File: config.mk
export PLATFORM = ihp-sg13g2
export DESIGN_NAME = rx_ds_char
export DESIGN_NICKNAME = d
export VERILOG_FILES = /design/src/rtl/rx_ds_char_pkg.sv /design/src/rtl/rx_ds_char.sv
export SDC_FILE = /design/constraint.sdc
export NUM_CORES = 1
export LEC_CHECK = 0
export BUFFER_PORTS_ARGS = -buffer_cell sg13g2_buf_1
export CAP_MARGIN = 10
export CORE_ASPECT_RATIO = 1.5
export CORE_MARGIN = 22
export CORE_UTILIZATION = 40
export DETAILED_ROUTE_END_ITERATION = 16
export PLACE_DENSITY_LB_ADDON = 0.3
export SYNTH_ARGS = -nofsm -noshare
export SYNTH_HDL_FRONTEND = slang
export SYNTH_SLANG_ARGS = --single-unit
File: constraint.sdc
create_clock -name RxClk -period 3.1 [get_ports RxClk]
set_input_delay 0 -clock RxClk [delete_from_list [all_inputs] [get_ports RxClk]]
set_output_delay 0 -clock RxClk [all_outputs]
set_load 0.05 [all_outputs]
File: src/rtl/rx_ds_char_pkg.sv
// Shared definitions for the data/strobe character link: FSM encodings,
// payload lengths and control codes common to the transmitter and receiver.
package rx_ds_char_pkg;

  typedef enum logic [1:0] {
    ST_PARITY = 2'd0,
    ST_FLAG   = 2'd1,
    ST_DATA   = 2'd2,
    ST_ERROR  = 2'd3
  } rx_state_e;

  localparam int DATA_LEN = 8;
  localparam int CTRL_LEN = 2;
  localparam int CNT_W    = 4;

  localparam logic [1:0] LCHAR_FCT = 2'b00;
  localparam logic [1:0] LCHAR_EOP = 2'b01;
  localparam logic [1:0] LCHAR_EEP = 2'b10;
  localparam logic [1:0] LCHAR_ESC = 2'b11;

  // The flag selects how many payload strobes follow.
  function automatic logic [CNT_W-1:0] payload_len(input logic lflag);
    return lflag ? CNT_W'(CTRL_LEN) : CNT_W'(DATA_LEN);
  endfunction

endpackage

File: src/rtl/rx_ds_char.sv
// Character receiver for the data/strobe link: frames parity/flag/payload,
// checks odd parity across characters and hands characters out via valid/ready.
//
// state     | meaning
// ----------+--------------------------------------------------------------
// ST_PARITY | next strobe is the parity bit of a new character
// ST_FLAG   | next strobe is the data/control flag; parity is checked here
// ST_DATA   | collecting payload bits LSB-first, cnt bits remain
// ST_ERROR  | fatal parity or line fault seen; strobes dropped until reset
module rx_ds_char
  import rx_ds_char_pkg::*;
(
  input  logic       RxClk,
  input  logic       RxReset,
  input  logic       rx_stb_i,
  input  logic       Rx1,
  input  logic       Rx0,
  output logic       valid_o,
  input  logic       ready_i,
  output logic [7:0] dat_o,
  output logic       lchar_o,
  output logic       parity_err_o,
  output logic       line_err_o,
  output logic       overrun_o
);

  rx_state_e        state;
  logic             acc;
  logic             pbit;
  logic             lflag;
  logic [CNT_W-1:0] cnt;
  logic [7:0]       shreg;

  logic             line_bad;
  logic [7:0]       sh_nxt;
  logic             complete;
  logic [7:0]       char_dat;

  always_comb begin
    line_bad = rx_stb_i && (Rx1 == Rx0);
    sh_nxt   = {Rx1, shreg[7:1]};
    complete = rx_stb_i && !line_bad && (state == ST_DATA) && (cnt == CNT_W'(1));
    // Control payload lands in the top two bits of the shifter; right-align it.
    char_dat = lflag ? {6'b0, sh_nxt[7:6]} : sh_nxt;
  end

  always_ff @(posedge RxClk or negedge RxReset) begin
    if (!RxReset) begin
      state        <= ST_PARITY;
      acc          <= 1'b0;
      pbit         <= 1'b0;
      lflag        <= 1'b0;
      cnt          <= '0;
      shreg        <= '0;
      parity_err_o <= 1'b0;
      line_err_o   <= 1'b0;
    end else if (rx_stb_i && state != ST_ERROR) begin
      if (line_bad) begin
        line_err_o <= 1'b1;
        state      <= ST_ERROR;
      end else begin
        case (state)
          ST_PARITY: begin
            pbit  <= Rx1;
            state <= ST_FLAG;
          end
          ST_FLAG: begin
            // Parity covers the previous payload plus this parity and flag bit.
            if (acc ^ pbit ^ Rx1) begin
              lflag <= Rx1;
              acc   <= 1'b0;
              cnt   <= payload_len(Rx1);
              shreg <= '0;
              state <= ST_DATA;
            end else begin
              parity_err_o <= 1'b1;
              state        <= ST_ERROR;
            end
          end
          ST_DATA: begin
            shreg <= sh_nxt;
            acc   <= acc ^ Rx1;
            cnt   <= cnt - CNT_W'(1);
            if (cnt == CNT_W'(1)) state <= ST_PARITY;
          end
          ST_ERROR: state <= ST_ERROR;
        endcase
      end
    end
  end

  always_ff @(posedge RxClk or negedge RxReset) begin
    if (!RxReset) begin
      valid_o   <= 1'b0;
      dat_o     <= '0;
      lchar_o   <= 1'b0;
      overrun_o <= 1'b0;
    end else if (complete) begin
      if (!valid_o || ready_i) begin
        valid_o <= 1'b1;
        dat_o   <= char_dat;
        lchar_o <= lflag;
      end else begin
        overrun_o <= 1'b1;
      end
    end else if (valid_o && ready_i) begin
      valid_o <= 1'b0;
    end
  end

endmodule

# Word level (Yosys, flattened, before mapping)
# Index checks and enable logic that the tools add are counted.
# word_totals
n_memories	0
ram_bits	0
register_bits	30
inputBits	6
mem_bits_ro	0
latch_bits	0
elab_cells	64
# classes
mux	15
bitwise_logic	6
n_reduce_logical	21
shift	0
add_sub_neg	1
mul	0
order_cmp	0
eq_ne	9
div_mod_pow	0
# op_table
operator	count
$mux W8	2
$pmux W8 S2	1
$reduce_and A4 Y1	3
$reduce_and A2 Y1	5
$mux W4	2
$pmux W2 S4	1
$pmux W4 S2	1
$logic_and A1 B1 Y1	6
$mux W1	5
$eq A2 B2 Y1 const B	2
$eq A4 B1 Y1 const B	1
$mux W2	2
$ne A2 B2 Y1 const B	2
$reduce_bool A2 Y1	2
$sub A4 B1 Y4 const B	1
$ne A3 B2 Y1 const B	1
$not A1 Y1	3
$reduce_and A3 Y1	1
$xor A1 B1 Y1	3
$eq A2 B1 Y1 const B	1
$logic_not A1 Y1	2
$logic_not A2 Y1	1
$ne A2 B1 Y1 const B	1
$pmux W1 S2	1
other kinds (2)	2

# Logic depth before layout (Yosys ltp)
# Gate-level depths: netlist of the first run.
# logic_depth
ltp_word	8
mapped_depth	7

# Worst setup path before layout of the first run
# No wires, ideal clock.
# synth_timing
kind	register to register
startpoint	register cnt[1]
endpoint	register dat_o[0]
setup_slack_ps	2084
period_less_slack_ps	1016
t_arrival_ps	892
n_path_buf	1
setup_time_ps	123
path_stages_with_launch	7
path_cell_list	dfrbpq_1 nor2_1 nand4_1 nor3_2 nor2b_2 buf_8 mux2_1
# synth_via
elab_chain_len	3
# synth_lines
item	line	rtl
from (decl)	rx_ds_char.sv:31	logic [CNT_W-1:0] cnt;
from (signal assigned)	rx_ds_char.sv:72	cnt <= payload_len(Rx1);
from (signal assigned)	rx_ds_char.sv:83	cnt <= cnt - CNT_W'(1);
$eq A4 B1 Y1	rx_ds_char.sv:42	complete = rx_stb_i && !line_bad && (state == ST_DATA) && (cnt == CNT_W'(1));
$logic_and A1 B1 Y1	rx_ds_char.sv:42	
$reduce_and A2 Y1 (no line)	-	
to (signal assigned)	rx_ds_char.sv:101	dat_o <= char_dat;
to (decl)	rx_ds_char.sv:20	output logic [7:0] dat_o,
# No other way between the ends.
# A chain may end at the register's enable or synchronous reset.

# Worst setup path after layout of the first run
# layout_timing
startpoint	register state[1]
endpoint	register dat_o[0]
# layout_via
elab_chain_len	4
# layout_lines
item	line	rtl
from (decl)	rx_ds_char.sv:27	rx_state_e state;
from (signal assigned)	rx_ds_char.sv:49	state <= ST_PARITY;
from (signal assigned)	rx_ds_char.sv:60	state <= ST_ERROR;
from (signal assigned)	rx_ds_char.sv:65	state <= ST_FLAG;
$eq A2 B2 Y1	rx_ds_char.sv:42	
$logic_and A1 B1 Y1 (2 in series)	rx_ds_char.sv:42	
$reduce_and A2 Y1 (no line)	-	
# No other way between the ends.

==> out/metrics.csv, run 1 <==
metric,value,unit
Max Fclk,776,MHz
Hold Path Class,in2reg,
busiest layer in global routing,Metal2,
antenna violations before repair,0,
grt Metal3 use,5.55,%
RSZ-0062 raised after global routing,no,
port bufs,18,
CTS Buf Count,9,
crit path max fanout,8,
grt total ovfl,0,
Pwr Density,461,nW/µm²
CTS tree,done,
slew margin rel.,90.7,%
Die H,142,µm
Hold Buf Count CTS,0,
DR vias/cell,5.82,
outcome,finished clean,
drt drc,0,
H-tree depth,3,
CP required,3.20,ns
antenna diode count,0,
Worst EP arrival,1.39,ns
fin nets,181,
crit share post-route,41.6,%
Clock Tree Root,buf_4,
max-fanout violation count,0,
multi-input logic area,953,µm²
filler cell count,382,
Fin. Hold Viols,0,
wire length per cell,22.6,µm
Ports,19,
later-pin clock latency in the skew report,0.21,ns
CP startpoint kind,flop,
total number of vias,1025,
Clock power frac,15.0,%
clock-pin slew on the worst setup and hold paths,0.03,ns
Least-Margin Pin Slew,0.232,ns
"Seq/Total Area, Yosys",55.9,%
finished layout cell area,2800,µm²
Fin Setup TNS,0,ns
share of layout cells above drive strength 1,9.66,%
Resize count post-CTS,0,
largest net degree at the start of global routing,9,
Metal4 Track Usage GR,0,%
Worst R2R Start,state[1],
Mapped Cells,141,
Total Wirelength,3980,µm
ANT nets after route,0,
Syn Nets,147,
iteration-0 DRC count of the detailed router,58,
sw power,0.365,mW
Static Leak,218,nW
synthesis-to-layout area growth,10.1,%
switching share of power,28.4,%
DP HPWL,3160,µm
worst hold slack,0.0190,ns
Die X,109,µm
Synth Warn #,1,
"FF+latch count, synth",29,
Peak VDD IR,3.90,mV
Total Power,1.29,mW
Yosys cell types,29,
endpoints failing setup,0,
drt first pass iters,4,
row cnt,25,
# Post-CTS Setup Buffers,0,
Tmin final,1.29,ns
vias in the first global route,1098,
Reg power frac,58.8,%
syn_area_per_cell,18.0,µm²
clk buf depth,2,
Layout Skew,0.00146,ns
Reg area,1420,µm²
core area,6120,µm²
Synth Cell Area,2540,µm²
critical path class,reg2reg,
Tot GR Track Use,4.00,%
Initial Util,41.5,%
die area,15400,µm²
Comb power frac,26.2,%
CTS sink count,29,
Yosys top cell area share,55.9,%
"Top FF cell, synth",dfrbpq_1,
"Slew Viols, Final",0,
Critical Path Start,state[1],
hold wc startpoint,ready_i,
GPL Wtd Cong,0.487,
first-pass GRT wire length,6600,µm
ranking of synthesized cells by area,"dfrbpq_1, mux2_1, nand2_1",
Worst Setup End Kind,flop,
Metal2 Use GR,11.3,%
TAP cells,0,
post-synth top area cell,dfrbpq_1,
Pint,0.923,mW
Max-Cap Viols,0,
area of placed instances,2650,µm²
==> power groups by stage <==
| stage | Sequential, mW | Clock (mW) | Combinational [mW] |
|---|---|---|---|
| 6_report | 0.758 | 0.193 | 0.338 |
| 4_1_cts | 0.761 | 0.199 | 0.344 |
| 3_3_place_gp | 0.762 | 0 | 0.337 |
| 3_5_place_dp | 0.766 | 0 | 0.342 |
| 5_1_grt | 0.773 | 0.217 | 0.372 |
| 2_1_floorplan | 0.850 | 0 | 0.165 |
==> logic make-up (layout without fill, tap and decap cells) <==
group	after synthesis	count (layout)	share of synthesized area, %
flip-flops	29	29	55.9
AND/OR/NAND/NOR	53	53	18.2
AO/OA/AOI/OAI	28	28	11.1
buffers and inverters	19	54	6.57
XOR/XNOR	3	3	1.71
multiplexers	9	9	6.43
==> final cells by class <==
| type | instances | share of cell area [%] |
|---|---|---|
| Sequential cell | 29 | 50.8 |
| Inverter | 15 | 2.92 |
| Timing Repair Buffer | 27 | 7.00 |
| Clock inverter | 3 | 0.584 |
| Clock buffer | 9 | 4.67 |
| Multi-Input combinational cell | 93 | 34.0 |
==> worst max-delay path: stages (launching register included) <==
cell      delay, ns
dfrbpq_1       0.24
nand2b_1       0.20
nor3_2         0.16
nor2b_2        0.15
buf_1          0.21
mux2_1         0.21
==> cells in the mapped netlist, drive strengths merged (2+ instances only) <==
library cell	n
nor2b	5
xnor2	2
a21oi	7
nand3	3
nand2b	4
nor3	2
mux2	9
nor4	2
or2	2
inv	15
o21ai	14
a22oi	2
nand2	18
buf	4
a21o	4
dfrbpq	29
and3	2
nor2	13
==> sequential cells by signal, summed over array words and instances (netlist names) <==
name          flops
overrun_o         1
parity_err_o      1
cnt               4
dat_o             8
pbit              1
state             2
acc               1
valid_o           1
lflag             1
shreg             7
line_err_o        1
lchar_o           1
==> layer usage <==
| layer | up-vias | wire [µm] | part of all wire, % |
|---|---|---|---|
| Metal2 | 445 | 2420 | 61 |
| Metal5 | - | 0 | 0 |
| Metal3 | 14 | 1520 | 38 |
| Metal4 | 0 | 45 | 1.1 |
| Metal1 | 566 | - | - |
==> path summary, 6_finish.rpt <==
| kind | end | slack (ns) | depth (start not counted) |
|---|---|---|---|
| max | dat_o[0] | 1.81 | 5 |
| max reg2reg | dat_o[0] | 1.81 | 5 |
| min | valid_o | 0.02 | 3 |
| min reg2reg | line_err_o | 0.28 | 1 |
| min in group asynchronous | state[0] | 0.06 | 1 |
| max in group asynchronous | dat_o[0] | 2.55 | 3 |
==> cell usage in the layout, fill, tap and decap left out <==
cell	n
nor4_1	2
nor3_1	1
nor2b_2	2
a21oi_2	1
nor2b_1	3
buf_4	9
nand2b_1	4
a21oi_1	6
dfrbpq_1	29
xnor2_1	2
a21o_1	4
nand2_1	18
xor2_1	1
o21ai_1	14
a221oi_1	1
or2_1	2
nand3b_1	1
nor3_2	1
nor2_1	11
a22oi_1	2
mux2_1	9
and3_2	2
nand4_1	1
inv_1	18
buf_1	27
nor2_2	2
nand3_1	3
==> metrics by stage <==
step | util, % | worst slack [ns] | cells
finish | 45.7 | 1.81 | 176
global route | 45.7 | 1.70 | 176
CTS | 45.7 | 1.80 | 176
detailed placement | 43.3 | 1.80 | 164
global placement | 43.3 | 1.80 | 164
floorplan | - | 2.08 | 141
Note: power is estimated with default switching activity, not from simulation.
==> inputs of run 2 (changes only) <==
Clock period 3.1 ns to 1.3 ns, I/O delays scaled along.
==> run 2 against run 1 <==
  * Setup slack got worse by 1.7 ns
  * Sequential power is 140% higher
  * First-iteration DRC count rose by 14%
  * Clock-buffer cell count is the same
  * Wire length increased by 6.5%
  * Critical path depth grew 1
==> out/metrics.csv, run 2 (synthesis gave the netlist of run 1 again) <==
metric,value,unit,change
FF-to-FF End,dat_o[5],,
clk buf depth,2,,unchanged
Tmin final,1.21,ns,-0.0812 ns
total number of vias,1061,,+3.5%
Clock power frac,15.0,%,about the same
Largest register FFs,8,,unchanged
Static Leak,216,nW,-0.50%
Least-Margin Pin Slew,0.227,ns,-0.00571 ns
critical path class,reg2reg,,
Clock Tree Root,buf_4,,
Die H,142,µm,unchanged
worst path bufs/invs,1,,unchanged
H-tree depth,3,,unchanged
iteration-0 DRC count of the detailed router,66,,+14%
RSZ-0062 raised after global routing,no,,
Pwr Density,1100,nW/µm²,+140%
Worst R2R Start,cnt[1],,
Comb power frac,27.0,%,+0.8 points
core area,6120,µm²,unchanged
Layout Skew,0.00464,ns,+0.00319 ns
ANT nets after route,0,,unchanged
Die X,109,µm,unchanged
port bufs,18,,unchanged
GPL Wtd Cong,0.491,,+0.84%
die area,15400,µm²,unchanged
Fin Setup TNS,0,ns,unchanged
crit path max-delay cell type,dfrbpq_1,,
Hold Path Depth,3,,unchanged
Total Power,3.10,mW,+140%
synthesis-to-layout area growth,11.1,%,
Worst EP arrival,1.30,ns,-0.09 ns
Initial Util,41.5,%,unchanged
row cnt,25,,unchanged
vias in the first global route,1068,,-2.7%
"leading cell type in the layout, fill and taps excluded",dfrbpq_1,,
crit path max fanout,8,,unchanged
hold wc startpoint,ready_i,,
worst hold slack,0.0188,ns,-0.000165 ns
Pint,2.21,mW,+140%
TAP cells,0,,unchanged
"commonest cells after routing, fill and taps aside","dfrbpq_1, buf_1, nand2_1, inv_1, o21ai_1",,
Worst Setup End Kind,flop,,
Tot GR Track Use,4.17,%,+0.17 points
switching share of power,28.8,%,+0.44 points
finished layout cell area,2820,µm²,+0.91%
area of placed instances,2680,µm²,+0.96%
CTS Buf Count,9,,unchanged
Hold Path Class,in2reg,,
Max Fclk,828,MHz,+6.7%
sink of the worst hold path,valid_o,,
wire length per cell,23.6,µm,+4.7%
Worst R2R Setup Slack,0.09,ns,-1.72 ns
Resize count post-CTS,0,,unchanged
R2R depth,6,,+1
crit-path cells,nor2_1 -> nand4_1 -> nor3_2 -> nor2b_2 -> buf_2 -> mux2_1,,
CP startpoint kind,flop,,
sw power,0.894,mW,+140%
fin nets,184,,+1.7%
drt first pass iters,4,,unchanged
CP required,1.40,ns,-1.80 ns
max-fanout violation count,0,,unchanged
Ports,19,,unchanged
largest net degree at the start of global routing,9,,unchanged
DP HPWL,3430,µm,+8.3%
Max-Cap Viols,0,,unchanged
Biggest register,dat_o,,
"Slew Viols, Final",0,,unchanged
drt drc,0,,unchanged
CTS sink count,29,,unchanged
slew margin rel.,91.0,%,+0.23 points
share of layout cells above drive strength 1,10.6,%,+0.96 points
CTS tree,done,,
Peak VDD IR,8.11,mV,+110%
antenna violations before repair,0,,unchanged
post-layout util,46.1,%,+0.41 points
grt total ovfl,0,,unchanged
biggest regs,"dat_o (8), shreg (7), cnt (4)",,
DR vias/cell,5.93,,+1.8%
Fin. Hold Viols,0,,unchanged
Top delay family on crit path,simple AND/OR/NAND/NOR gates,,
endpoints failing setup,0,,unchanged
first-pass GRT wire length,6640,µm,+0.65%
crit share post-route,92.9,%,+51 points
# Post-CTS Setup Buffers,0,,unchanged
Total Wirelength,4230,µm,+6.5%
antenna diode count,0,,unchanged
Slowest Stage Delay on Critical Path,0.20,ns,-0.04 ns
outcome,finished clean,,
later-pin clock latency in the skew report,0.22,ns,about the same
Hold Buf Count CTS,0,,unchanged
Reg power frac,58.1,%,-0.7 points
clock-pin slew on the worst setup and hold paths,0.04,ns,about the same
[run 2: area by class of cell]
cell class                 instances  area [µm²]
clock inverter                     3        16.3
multi-input combinational         93         953
fill                             372        3300
clock buffer                       9         131
inverter                          15        81.6
timing repair buffer              30         221
sequential                        29        1420
[run 2: worst max-delay path by stage]
stage	from	end	slack, ns	cells after the start
floorplan	cnt[1]	dat_o[0]	0.28	6
global placement	cnt[1]	dat_o[0]	0.16	6
detailed placement	cnt[1]	dat_o[4]	0.11	6
CTS	cnt[1]	dat_o[4]	0.1	6
global route	cnt[1]	dat_o[5]	0.02	6
finish	cnt[1]	dat_o[5]	0.09	6
[run 2: worst register-to-register path, stage delays in order, from the launching register on]
cell and delay (ns):
dfrbpq_1 0.20, nor2_1 0.07, nand4_1 0.18, nor3_2 0.15, nor2b_2 0.15, buf_2 0.15
mux2_1 0.19
[run 2: layer usage]
metal	vias to the layer above	track usage (%)	routed length, µm
Metal4	0	0.128	179
Metal5	-	0	0
Metal3	38	5.32	1520
Metal1	568	-	-
Metal2	455	12.3	2540
[run 2: power groups by stage]
stage / Sequential [mW] / Combinational [mW] / Clock (mW)
6_report: 1.80 / 0.837 / 0.465
5_1_grt: 1.84 / 0.920 / 0.512
4_1_cts: 1.81 / 0.855 / 0.478
3_5_place_dp: 1.82 / 0.851 / 0
3_3_place_gp: 1.81 / 0.837 / 0
2_1_floorplan: 2.03 / 0.394 / 0
[run 2: per-stage QoR]
step / std cells / worst slack (ns)
after floorplan: 141 / 0.284
after global placement: 167 / 0.160
after detailed placement: 167 / 0.113
after CTS: 179 / 0.0996
after global routing: 179 / 0.0243
final: 179 / 0.0917
==> inputs of run 3 (changes only) <==
Settings changed: ABC_AREA from default to 1, CORE_ASPECT_RATIO 1.5 to default, CORE_UTILIZATION 40 to 57, TNS_END_PERCENT from default to 30.
==> run 3 against run 2 <==
  * Non-clock buffer count increased by 4
  * Critical path type unchanged
  * Worst hold slack improved by 0.029 ns
  * Synthesized area increased by 5.2%
  * Die area decreased by 18%
  * Fmax increased by 8.2%
  * Register-to-register slack improved by 0.09 ns
  * Power decreased by 10%
  * Cell count increased by 20%
==> out/metrics.csv, run 3 <==
metric,value,unit,change
vias in the first global route,1172,,+9.7%
Fin Setup TNS,0,ns,unchanged
grt total ovfl,0,,unchanged
fin nets,220,,+20%
crit path max fanout,8,,unchanged
CP startpoint kind,flop,,
antenna diode count,0,,unchanged
"FF+latch count, synth",29,,unchanged
Tot GR Track Use,5.18,%,+1.0 points
H-tree depth,3,,unchanged
GPL Wtd Cong,0.502,,+2.2%
sw power,0.813,mW,-9.1%
Least-Margin Pin Slew,0.229,ns,+0.00192 ns
die area,12700,µm²,-18%
CP dominant cell by count,nor2_1,,
Pint,1.97,mW,-11%
Worst Setup End Kind,flop,,
TAP cells,0,,unchanged
Peak VDD IR,6.84,mV,-16%
Total Wirelength,4300,µm,+1.6%
share of layout cells above drive strength 1,8.84,%,-1.8 points
antenna violations before repair,0,,unchanged
CTS sink count,29,,unchanged
Resize count post-CTS,0,,unchanged
"leading cell type in the layout, fill and taps excluded",nand2_1,,
Static Leak,104,nW,-52%
Metal3 wire length,1900,µm,+25%
RSZ-0062 raised after global routing,no,,
"Top FF cell, synth",dfrbpq_1,,
crit share post-route,85.9,%,-7.1 points
Worst R2R Start,cnt[2],,
Top delay family on crit path,simple AND/OR/NAND/NOR gates,,
ranking of synthesized cells by area,"dfrbpq_1, nand2_1, nand3_1",,
later-pin clock latency in the skew report,0.24,ns,+0.02 ns
Reg power frac,61.1,%,+3.0 points
Layout Skew,0.0115,ns,+0.00687 ns
clock-pin slew on the worst setup and hold paths,0.06,ns,+0.02 ns
wire length per cell,20.0,µm,-15%
Synth Warn #,1,,unchanged
critical path class,reg2reg,,
slew margin rel.,90.9,%,about the same
Worst path depth,6,,unchanged
Clock power frac,12.3,%,-2.7 points
Largest register FFs,8,,unchanged
worst path bufs/invs,1,,unchanged
iteration-0 DRC count of the detailed router,58,,-12%
Synth Cell Area,2670,µm²,+5.2%
row cnt,17,,-32%
port bufs,18,,unchanged
Fin. Hold Viols,0,,unchanged
Tmin final,1.12,ns,-0.0919 ns
FF-to-FF End,lchar_o,,
DP HPWL,3430,µm,+0.27%
Max-Cap Viols,0,,unchanged
Comb power frac,26.5,%,-0.5 points
Mapped Cells,176,,+25%
Pwr Density,940,nW/µm²,-15%
CP required,1.42,ns,+0.02 ns
Worst R2R Setup Slack,0.18,ns,+0.09 ns
Worst EP arrival,1.23,ns,-0.07 ns
Slowest Stage Delay on Critical Path,0.21,ns,about the same
syn_area_per_cell,15.2,µm²,-16%
crit path max-delay cell type,dfrbpq_1,,
"Seq/Total Area, Yosys",53.2,%,-2.8 points
crit-path cells,nor2_1 -> nand3_1 -> nor2_1 -> buf_1 -> nand4_1 -> nand2_1,,
total number of vias,1256,,+18%
drt drc,0,,unchanged
core area,4380,µm²,-28%
switching share of power,29.3,%,+0.46 points
endpoints failing setup,0,,unchanged
Post-synth top cells,"nand2_1, dfrbpq_1, nand3_1",,
drt first pass iters,4,,unchanged
max-fanout violation count,0,,unchanged
Biggest register,dat_o,,
Ports,19,,unchanged
"commonest cells after routing, fill and taps aside","nand2_1, buf_1, dfrbpq_1",,
CTS tree,done,,
Die H,112,µm,-21%
clk buf depth,2,,unchanged
largest net degree at the start of global routing,9,,unchanged
ANT nets after route,0,,unchanged
most numerous cell in the Yosys netlist,nand2_1,,
Max Fclk,896,MHz,+8.2%
Syn Nets,182,,+24%
biggest regs,"dat_o (8), shreg (7), cnt (4)",,
DR WL Metal4,90,µm,-50%
"Slew Viols, Final",0,,unchanged
post-layout util,67.5,%,+21 points
R2R depth,6,,unchanged
post-synth top area cell,dfrbpq_1,,
synthesis-to-layout area growth,10.6,%,
Clock Tree Root,buf_2,,
Die X,112,µm,+3.1%
Hold Path Class,in2async,,
outcome,finished clean,,
routed length on Metal2,2310,µm,-8.9%
CTS Buf Count,9,,unchanged
Initial Util,61.0,%,+20 points
first-pass GRT wire length,7030,µm,+5.9%
DR vias/cell,5.84,,-1.4%
Yosys top cell area share,53.2,%,-2.8 points
Yosys cell types,24,,-17%
-- run 3: cell count changes after synthesis, moves of 6 or more --
| cell | before | now |
|---|---|---|
| inv_1 | 15 | 9 |
| mux2_1 | 9 | 1 |
| nand3_1 | 3 | 18 |
| nand4_1 | 1 | 9 |
| nand2_1 | 18 | 59 |
| o21ai_1 | 14 | 5 |
-- run 3: routing by layer --
| layer | vias to the layer above | GRT usage (%) | share of wire, % |
|---|---|---|---|
| Metal2 | 562 | 13.8 | 54 |
| Metal3 | 27 | 7.70 | 44 |
| Metal1 | 667 | - | - |
| Metal5 | - | 0 | 0 |
| Metal4 | 0 | 0 | 2.1 |
-- run 3: cells by family (layout without fill, tap and decap cells) --
family	after synthesis	in the layout	synth area share [%]
mux	1	1	0.679
simple gates	115	115	35.9
flops	29	29	53.2
buf+inv	19	58	5.30
compound gates	9	9	3.33
xor+xnor	3	3	1.63
-- run 3: final cells by class --
cell class,count,area (µm²)
Clock inverter,3,16.3
Multi-Input combinational cell,128,1110
Inverter,12,70.8
Sequential cell,29,1420
Clock buffer,9,81.6
Fill cell,211,1420
Timing Repair Buffer,34,256
-- run 3: stage by stage --
stage | instance area [µm²] | hold WS [ns] | cells | power [mW] | worst slack, ns
2_1_floorplan | 2670 | 0.0970 | 176 | 2.26 | 0.427
3_3_place_gp | 2840 | 0.228 | 202 | 2.41 | 0.247
3_5_place_dp | 2840 | 0.230 | 202 | 2.45 | 0.214
4_1_cts | 2960 | 0.0463 | 215 | 2.79 | 0.199
5_1_grt | 2960 | 0.0431 | 215 | 2.92 | 0.0919
6_report | 2960 | 0.0480 | 215 | 2.78 | 0.184
-- run 3: worst max-delay path by stage --
stage | startpoint | to
floorplan | valid_o | lchar_o
global placement | cnt[0] | lchar_o
detailed placement | Rx1 | shreg[2]
CTS | cnt[2] | lchar_o
global route | cnt[2] | dat_o[6]
finish | cnt[2] | lchar_o
-- run 3: power groups by stage --
stage	clock [mW]	sequential, mW	combinational (mW)
6_report	0.343	1.70	0.737
5_1_grt	0.387	1.72	0.810
4_1_cts	0.353	1.70	0.737
3_5_place_dp	0	1.72	0.730
3_3_place_gp	0	1.70	0.710
2_1_floorplan	0	1.80	0.464
-- run 3: timing repair --
item	in CTS	in global routing
endpoints found under the hold margin	1	0
setup buffers	0	0
hold buffers	1	0
